===== src/rtl/i2s_aud_rx_if.sv =====
// Output bundle of the I2S receiver: one left/right sample pair plus event strobes and debug taps.
// aud_vld is a one-cycle strobe with no ready: the consumer must take lft_aud/rht_aud on the pulse; both hold until the next pulse.
interface i2s_aud_rx_if;
    logic [15:0] lft_aud;
    logic [15:0] rht_aud;
    logic        aud_vld;
    logic        frm_err;
    logic [1:0]  dbg_state;
    logic [2:0]  dbg_pins;

    modport master (output lft_aud, rht_aud, aud_vld, frm_err, dbg_state, dbg_pins);
    modport slave  (input  lft_aud, rht_aud, aud_vld, frm_err, dbg_state, dbg_pins);
endinterface


===== src/rtl/i2s_aud_rx.sv =====
// I2S receiver: synchronizes SCLK/LRCLK/SDATA into clk and deserializes
// 16-bit MSB-first left/right words into a paired output with a valid strobe.
module i2s_aud_rx (
    input  logic          clk,
    input  logic          rst_n,
    input  logic          sclk,
    input  logic          lrclk,
    input  logic          sdata,
    i2s_aud_rx_if.master  aud
);

    typedef enum logic [1:0] {SYNC = 2'd0, LFT = 2'd1, RHT = 2'd2} state_t;

    // Index 0 = s1, 1 = s2, 2 = s3
    logic [2:0]  sclk_sync, lrclk_sync, sdata_sync;
    state_t      state, state_nxt;
    logic [4:0]  bit_cnt, cnt_nxt;
    logic [15:0] shreg, shreg_nxt;
    logic [15:0] lft_hold, hold_nxt;
    logic [15:0] lft_q, lft_nxt;
    logic [15:0] rht_q, rht_nxt;
    logic        vld_q, vld_nxt;
    logic        err_q, err_nxt;
    logic        ws_prev;

    logic        rise, ws, bit_in, can_shift, trans;
    logic [4:0]  post_cnt;
    logic [15:0] post_sh;

    always_ff @(posedge clk or negedge rst_n) begin
        if (!rst_n) begin
            sclk_sync  <= 3'b000;
            lrclk_sync <= 3'b000;
            sdata_sync <= 3'b000;
        end else begin
            sclk_sync  <= {sclk_sync[1:0], sclk};
            lrclk_sync <= {lrclk_sync[1:0], lrclk};
            sdata_sync <= {sdata_sync[1:0], sdata};
        end
    end

    assign rise   = sclk_sync[1] & ~sclk_sync[2];
    assign ws     = lrclk_sync[1];
    assign bit_in = sdata_sync[1];
    assign trans  = (ws != ws_prev);

    // The LSB of a word arrives on the first rise of the next slot, so the
    // shift is applied before the end-of-slot count check.
    assign can_shift = (bit_cnt < 5'd16);
    assign post_cnt  = can_shift ? (bit_cnt + 5'd1) : bit_cnt;
    assign post_sh   = can_shift ? {shreg[14:0], bit_in} : shreg;

    always_comb begin
        state_nxt = state;
        cnt_nxt   = bit_cnt;
        shreg_nxt = shreg;
        hold_nxt  = lft_hold;
        lft_nxt   = lft_q;
        rht_nxt   = rht_q;
        vld_nxt   = 1'b0;
        err_nxt   = 1'b0;
        if (rise) begin
            case (state)
                SYNC: begin
                    if (ws_prev && !ws) begin
                        cnt_nxt   = 5'd0;
                        state_nxt = LFT;
                    end
                end
                LFT: begin
                    shreg_nxt = post_sh;
                    cnt_nxt   = post_cnt;
                    if (trans) begin
                        if (post_cnt == 5'd16) begin
                            hold_nxt  = post_sh;
                            cnt_nxt   = 5'd0;
                            state_nxt = RHT;
                        end else begin
                            err_nxt   = 1'b1;
                            state_nxt = SYNC;
                        end
                    end
                end
                RHT: begin
                    shreg_nxt = post_sh;
                    cnt_nxt   = post_cnt;
                    if (trans) begin
                        // A short right slot still ends on a valid left start.
                        if (post_cnt == 5'd16) begin
                            lft_nxt = lft_hold;
                            rht_nxt = post_sh;
                            vld_nxt = 1'b1;
                        end else begin
                            err_nxt = 1'b1;
                        end
                        cnt_nxt   = 5'd0;
                        state_nxt = LFT;
                    end
                end
                default: state_nxt = SYNC;
            endcase
        end
    end

    always_ff @(posedge clk or negedge rst_n) begin
        if (!rst_n) begin
            state    <= SYNC;
            bit_cnt  <= 5'd0;
            shreg    <= 16'd0;
            lft_hold <= 16'd0;
            lft_q    <= 16'd0;
            rht_q    <= 16'd0;
            ws_prev  <= 1'b1;
            vld_q    <= 1'b0;
            err_q    <= 1'b0;
        end else begin
            state    <= state_nxt;
            bit_cnt  <= cnt_nxt;
            shreg    <= shreg_nxt;
            lft_hold <= hold_nxt;
            lft_q    <= lft_nxt;
            rht_q    <= rht_nxt;
            vld_q    <= vld_nxt;
            err_q    <= err_nxt;
            if (rise) ws_prev <= ws;
        end
    end

    assign aud.lft_aud   = lft_q;
    assign aud.rht_aud   = rht_q;
    assign aud.aud_vld   = vld_q;
    assign aud.frm_err   = err_q;
    assign aud.dbg_state = state;
    assign aud.dbg_pins  = {sclk_sync[2], lrclk_sync[2], sdata_sync[2]};

endmodule


===== src/flat_wrapper.sv =====
// flat-port wrapper written by rule: the top's interface ports become plain ports
module i2s_aud_rx_flat 
  (clk, rst_n, sclk, lrclk, sdata, aud_lft_aud, aud_rht_aud, aud_aud_vld, aud_frm_err, aud_dbg_state, aud_dbg_pins);
  i2s_aud_rx_if aud_i ();
  input  logic clk;
  input  logic rst_n;
  input  logic sclk;
  input  logic lrclk;
  input  logic sdata;
  output wire logic [$bits(aud_i.lft_aud)-1:0] aud_lft_aud;
  output wire logic [$bits(aud_i.rht_aud)-1:0] aud_rht_aud;
  output wire logic [$bits(aud_i.aud_vld)-1:0] aud_aud_vld;
  output wire logic [$bits(aud_i.frm_err)-1:0] aud_frm_err;
  output wire logic [$bits(aud_i.dbg_state)-1:0] aud_dbg_state;
  output wire logic [$bits(aud_i.dbg_pins)-1:0] aud_dbg_pins;
  assign aud_lft_aud = aud_i.lft_aud;
  assign aud_rht_aud = aud_i.rht_aud;
  assign aud_aud_vld = aud_i.aud_vld;
  assign aud_frm_err = aud_i.frm_err;
  assign aud_dbg_state = aud_i.dbg_state;
  assign aud_dbg_pins = aud_i.dbg_pins;
  i2s_aud_rx u_core (.clk(clk), .rst_n(rst_n), .sclk(sclk), .lrclk(lrclk), .sdata(sdata), .aud(aud_i));
endmodule

===== config.mk =====
export PLATFORM = ihp-sg13g2
export DESIGN_NAME = i2s_aud_rx_flat
export DESIGN_NICKNAME = d
export VERILOG_FILES = /design/src/rtl/i2s_aud_rx_if.sv /design/src/rtl/i2s_aud_rx.sv /design/src/flat_wrapper.sv
export SDC_FILE = /design/constraint.sdc
export NUM_CORES = 1
export LEC_CHECK = 0
export BUFFER_PORTS_ARGS = -buffer_cell sg13g2_buf_2
export CORE_ASPECT_RATIO = 1.75
export CORE_MARGIN = 20
export CORE_UTILIZATION = 35
export DETAILED_ROUTE_END_ITERATION = 10
export HOLD_SLACK_MARGIN = 0.08
export MAX_ROUTING_LAYER = Metal4
export PLACE_DENSITY_LB_ADDON = 0.05
export REMOVE_ABC_BUFFERS = 1
export SLEW_MARGIN = 10
export SYNTH_ARGS = -nofsm -noshare
export SYNTH_HDL_FRONTEND = slang
export SYNTH_SLANG_ARGS = --single-unit

===== constraint.sdc =====
create_clock -name clk -period 1.8 [get_ports clk]
set_input_delay 0.18 -clock clk [delete_from_list [all_inputs] [get_ports clk]]
set_output_delay 0.18 -clock clk [all_outputs]
set_load 0.1 [all_outputs]

==> impl_metrics.toml, run 1 <==
[outcome]
status = "finished with violations"
violations = "max-fanout violations"

[global_routing]
antenna_found_initial = 0
grt_pass1_wl_mm = 16.3
overflow = 0
grt_max_degree = 17
grt_pass1_vias = 2287
gr-usage-all-layers = 0.0688

[clocking]
htree_num_levels = 4
cts_tree = "built"
cts_sinks = 83
numCtsBuffers = 17
clock_latency_ns = 0.29
cts.repair.resized = 0
cts-root-buf = "buf_8"
postCtsSetupBuffers = 0
clockBufferDepth = 2
clk_pin_slew_ns = 0.03

[worst_setup_path]
cp-end-kind = "flop"
critPathMaxStageDelay_ns = 0.27
path_buf_inv = 1
cp-start-kind = "flop"
criticalPathCategory = "flop to flop"
crit_chain = "nor2b_2, nand4_1, a21o_1, buf_1, mux2_1"
arrival_ns = 1.61
crit_required_ns = 1.97
r2r_slack_ns = 0.36
worstPathMaxFanout = 8
crit_family = "simple AND/OR/NAND/NOR gates"
slowest_stage = "nand4_1"

[die]
initial_core_util = 0.359
tap-cell-count = 0
die_w_um = 141
dieArea_sq_um = 30700
fp.coreArea_sq_um = 17500
io_pins = 44
rows = 46
die_h_um = 217

[sta]
setup_viol = 0
min_period_over_period = 0.798
rsz0062_at_grt = "no"
slew_headroom = 0.879
period_needed_ns = 1.44
clock_skew_ns = 0.00538
finalHoldViolations = 0
worst_pin_slew_ns = 0.303
tns_ns = 0
fin_ws_ns = 0.363
maxSlewViolCount = 0
drv_fanout = 1
max_freq_mhz = 696

[detailed_routing]
viasPerCell = 6.08
drc = 0
dr.pass1.iters = 3
drt_iter0_markers = 68
drt-total-wl_mm = 10.4
via_count = 2013
post_drt_wl_per_cell_um = 31.4
detail-route-antenna-nets = 0

[synth]
yosys_warnings = 1
synth.avg_cell_area_sq_um = 26.4
synth_largest_area_cell = "dfrbpq_1"
synth.ff_latch_count = 83
ys.flop_type = "dfrbpq_1"
synth_top_area_share = 0.647
synthTopCellsByArea = "dfrbpq_1 (65%), mux2_1 (22%), a21o_1 (1.4%)"
netlist-cell-type-count = 28
postSynthCellCount = 238
syn_area_sq_um = 6290
yosysSeqAreaShare = 0.647

[place]
place_ws_ns = 0.340
place_congestion = 0.593
portBuffers = 43
hpwl_mm = 7.75

[job]
drv_cap = 0

[power_and_ir_drop]
p_comb_frac = 0.083
p_leak_uw = 0.676
seqPwrFrac = 0.543
p_clk_frac = 0.374
p_switching_uw = 927
switching_share = 0.178
vdd_drop_max_mv = 5.61
cellPowerDensity_nw_per_um2 = 683
intPower_uw = 4290

[min_path]
worst_hold_path_type = "flop to flop"

[layout]
fillers = 1004
diodes = 0
drive_above_1_share = 0.208
syn_to_final_growth_pct = 21.5
fin_nets = 325
final_common_cell = "dfrbpq_1"
layout_common_cells = "dfrbpq_1 (83), mux2_1 (77), buf_2 (44)"
==> Yosys cell counts, drive strengths merged (2+ instances only) <==
cell / n
nand2: 7
mux2: 80
a21o: 7
buf: 13
nor2b: 4
or3: 2
inv: 2
a21oi: 3
dfrbpq: 83
nor2: 4
and2: 2
nand3: 4
or2: 3
o21ai: 7
a22oi: 5
nand2b: 6
==> worst reg2reg max path, stage delays in order, from the launching register on <==
cell and delay (ns):
dfrbpq_1 0.22, nor2b_2 0.15, nand4_1 0.27, a21o_1 0.27, buf_1 0.24, mux2_1 0.18
==> layer usage <==
layer	global-route usage	vias up	wire length [um]
Metal2	0.134	921	6390
Metal4	0	0	3
Metal1	-	1090	-
Metal5	-	-	0
Metal3	0.0712	2	4000
==> area by class of cell <==
cell class / count / area (sq um) / area share
sequential: 83 / 4070 / 0.532
multi-input combinational: 140 / 2070 / 0.271
clock buffer: 17 / 749 / 0.0981
timing repair buffer: 76 / 675 / 0.0884
clock inverter: 13 / 70.8 / 0.00926
inverter: 2 / 10.9 / 0.00143
==> timing repair <==
| action | in CTS | in global routing |
|---|---|---|
| hold buffers | 3 | 0 |
| endpoints found under the hold margin | 3 | 0 |
| setup endpoints to repair | 0 | 0 |
==> registers in the layout (all words and copies together) (netlist names) <==
name	count
u_core.bit_cnt	5
u_core.aud.aud_vld	1
u_core.aud.dbg_state	2
u_core.aud.rht_aud	16
u_core.lft_hold	16
u_core.shreg	16
u_core.ws_prev	1
u_core.lrclk_sync	3
u_core.aud.frm_err	1
u_core.aud.lft_aud	16
u_core.sclk_sync	3
u_core.sdata_sync	3
==> logic make-up (layout without fill, tap and decap cells) <==
logic type | after synthesis | after routing | share of synthesized area
AO/OA/AOI/OAI | 22 | 22 | 0.0389
XOR/XNOR | 2 | 2 | 0.00462
buffers and inverters | 15 | 108 | 0.0248
flip-flops | 83 | 83 | 0.647
multiplexers | 80 | 80 | 0.232
AND/OR/NAND/NOR | 36 | 36 | 0.0534
==> power groups by stage <==
stage          clock (uW)  combinational (uW)  sequential, uW
6_report             1950                 436            2830
5_1_grt              2060                 482            2850
3_3_place_gp            0                 438            2850
3_5_place_dp            0                 436            2860
4_1_cts              1990                 442            2830
2_1_floorplan           0                 284            2870
==> stage by stage <==
stage                     power, uW  hold WS [ns]  cells  cell area, sq um  utilization
after floorplan                3150         0.184    225              6140            -
after global placement         3290         0.186    298              6770        0.386
after detailed placement       3290         0.187    298              6770        0.386
after CTS                      5270         0.195    331              7640        0.436
after global routing           5390         0.200    331              7640        0.436
final                          5220         0.193    331              7640        0.436
==> final timing paths <==
kind / startpoint / end / cells past startpoint
worst min register to register: u_core.lrclk_sync[0]$_DFF_PN0_ / u_core.lrclk_sync[1]$_DFF_PN0_ / 0
min in group asynchronous: rst_n / u_core.sdata_sync[2]$_DFF_PN0_ / 2
max in group asynchronous: rst_n / u_core.shreg[15]$_DFFE_PN0P_ / 3
worst max-delay path: u_core.bit_cnt[0]$_DFFE_PN0P_ / u_core.aud.rht_aud[1]$_DFFE_PN0P_ / 5
worst max register to register: u_core.bit_cnt[0]$_DFFE_PN0P_ / u_core.aud.rht_aud[1]$_DFFE_PN0P_ / 5
worst min-delay path: u_core.lrclk_sync[0]$_DFF_PN0_ / u_core.lrclk_sync[1]$_DFF_PN0_ / 0
Note: power is estimated with default switching activity, not from simulation.
==> run 2, diff against run 1 <==
ABC_AREA = 1   (was unset)
clock period = 1.3 ns   (was 1.8 ns; I/O delays follow)
==> run 2 against run 1 <==
The run still ends with max-fanout violations unresolved. Register-to-register slack worse by 0.28 ns. Worst setup slack worse by 0.28 ns. Hold slack worse by 0.0016 ns. Routed wire length is 13% higher. Critical path type unchanged. Core utilization is 0.96 points higher.
==> impl_metrics.toml, run 2 <==
[detailed_routing]
detail-route-antenna-nets = 0
drc = 0
drt_iter0_markers = 76
drt-total-wl_mm = 11.8
post_drt_wl_per_cell_um = 23.1
viasPerCell = 5.45
dr.pass1.iters = 5
via_count = 2773

[sta]
clock_skew_ns = 0.00264
drv_fanout = 1
worst_pin_slew_ns = 0.250
slew_headroom = 0.900
period_needed_ns = 1.22
setup_viol = 0
maxSlewViolCount = 0
max_freq_mhz = 823
min_period_over_period = 0.935
finalHoldViolations = 0
rsz0062_at_grt = "yes"
fin_hold_ws_ns = 0.192

[global_routing]
grt_pass1_vias = 2916
gr-usage-all-layers = 0.0752
overflow = 0
antenna_found_initial = 0
grt_max_degree = 17
grt_pass1_wl_mm = 18.8

[place]
hpwl_mm = 8.80
place_congestion = 0.623
portBuffers = 43

[synth]
yosysSeqAreaShare = 0.611
synth.ff_latch_count = 83
synth_top_area_share = 0.611
synth_comb_area_leader = "simple AND/OR/NAND/NOR gates"
synthSimpleGateAreaFrac = 0.175
syn_area_sq_um = 6650
synth_most_common_cell = "nand2_1"
synth_xor_area_frac = 0.0131
muxShareOfSynthArea = 0.00273
synth.avg_cell_area_sq_um = 16.8
ys.flop_type = "dfrbpq_1"
yosys-top-cells-count = "nand2_1 (111), dfrbpq_1 (83), o21ai_1 (68), inv_1 (62), nand4_1 (18)"
synth_largest_area_cell = "dfrbpq_1"
synthTopCellsByArea = "dfrbpq_1 (61%), nand2_1 (12%), o21ai_1 (9.3%)"
postSynthCellCount = 397
yosys_warnings = 1
netlist-cell-type-count = 18
synth_compound_area_frac = 0.102

[layout]
drive_above_1_share = 0.191
diodes = 0
fin_nets = 503
syn_to_final_growth_pct = 23.3
layout_common_cells = "nand2_1 (110), dfrbpq_1 (82), inv_1 (74)"
postLayoutCoreUtil = 0.445
final_common_cell = "nand2_1"

[clocking]
cts-root-buf = "buf_8"
clk_pin_slew_ns = 0.03
cts_tree = "built"
clockBufferDepth = 2
htree_num_levels = 4
cts_sinks = 83
clock_latency_ns = 0.29
numCtsBuffers = 17

[outcome]
violations = "max-fanout violations"
status = "finished with violations"

[worst_setup_path]
reg2reg_depth = 9
worstPathMaxFanout = 8
crit_required_ns = 1.46
arrival_ns = 1.37
cp-start-kind = "flop"
cp-end-kind = "flop"
criticalPathCategory = "flop to flop"

[die]
rows = 47
die_h_um = 222
fp.coreArea_sq_um = 18400
initial_core_util = 0.361
io_pins = 44
tap-cell-count = 0
die_w_um = 144
dieArea_sq_um = 32100

[min_path]
hold_depth = 0
worst_hold_path_type = "flop to flop"

[power_and_ir_drop]
p_clk_frac = 0.345
cellPowerDensity_nw_per_um2 = 953
vdd_drop_max_mv = 11.2
p_switching_uw = 1730
power_uw = 7820
intPower_uw = 6090
p_leak_uw = 0.681
p_comb_frac = 0.148
switching_share = 0.221
seqPwrFrac = 0.508

[job]
drv_cap = 0
==> run 2: metal layers <==
layer	vias to the layer above	wire, um	global-route usage
Metal5	-	0	-
Metal1	1537	-	-
Metal2	1209	6610	0.142
Metal4	0	153	0
Metal3	27	4990	0.0815
==> run 2: cell families after synthesis <==
family	count (synthesis)
DFF	83
xor gates and xnor gates	6
AOI/OAI and AO/OA	75
muxes	1
and+or+nand+nor	147
buffers and inverters	85
==> run 2: power groups by stage <==
stage	clock [uW]	sequential [uW]	combinational, uW
6_report	2700	3970	1150
5_1_grt	2860	3990	1290
3_3_place_gp	0	3990	1130
3_5_place_dp	0	4000	1130
2_1_floorplan	0	4180	507
4_1_cts	2750	3960	1150
==> run 2: timing repair <==
action	in CTS	in global routing
hold buffers	4	0
resized for setup	1	14
setup buffers	1	2
pin swaps	0	3
endpoints found under the hold margin	6	0
setup endpoints to repair	16	45
==> run 2: area by class of cell <==
| type | count | area [sq um] |
|---|---|---|
| Fill cell | 1140 | 10200 |
| Clock buffer | 17 | 749 |
| Multi-Input combinational cell | 229 | 1950 |
| Sequential cell | 83 | 4070 |
| Timing Repair Buffer | 105 | 1030 |
| Inverter | 62 | 339 |
| Clock inverter | 13 | 70.8 |
==> run 2: critical path, cell delays in order, from the launching register on <==
cell	delay, ns
dfrbpq_2	0.20
inv_2	0.04
nor2_2	0.06
nand3_1	0.14
xnor2_1	0.16
nor3_2	0.14
buf_8	0.12
buf_4	0.11
nand2_1	0.06
o21ai_1	0.05
==> run 2: path summary, 6_finish.rpt <==
kind	startpoint	end	slack, ns
worst max register to register	u_core.bit_cnt[0]$_DFFE_PN0P_	u_core.aud.lft_aud[9]$_DFFE_PN0P_	0.08
worst max-delay path	u_core.bit_cnt[0]$_DFFE_PN0P_	u_core.aud.lft_aud[9]$_DFFE_PN0P_	0.08
worst min-delay path	u_core.lrclk_sync[0]$_DFF_PN0_	u_core.lrclk_sync[1]$_DFF_PN0_	0.19
worst min register to register	u_core.lrclk_sync[0]$_DFF_PN0_	u_core.lrclk_sync[1]$_DFF_PN0_	0.19
min in group asynchronous	rst_n	u_core.shreg[12]$_DFFE_PN0P_	0.44
max in group asynchronous	rst_n	u_core.lft_hold[6]$_DFFE_PN0P_	0.49
==> run 2: through the flow <==
stage	TNS [ns]	area (sq um)	instances	worst slack, ns
CTS	0	8140	507	0.0258
finish	0	8200	509	0.0845
global route	-0.291	8200	509	-0.0407
global placement	0	7240	472	0.0401
detailed placement	-0.236	7240	472	-0.0285
floorplan	-61.93	6350	374	-1.06
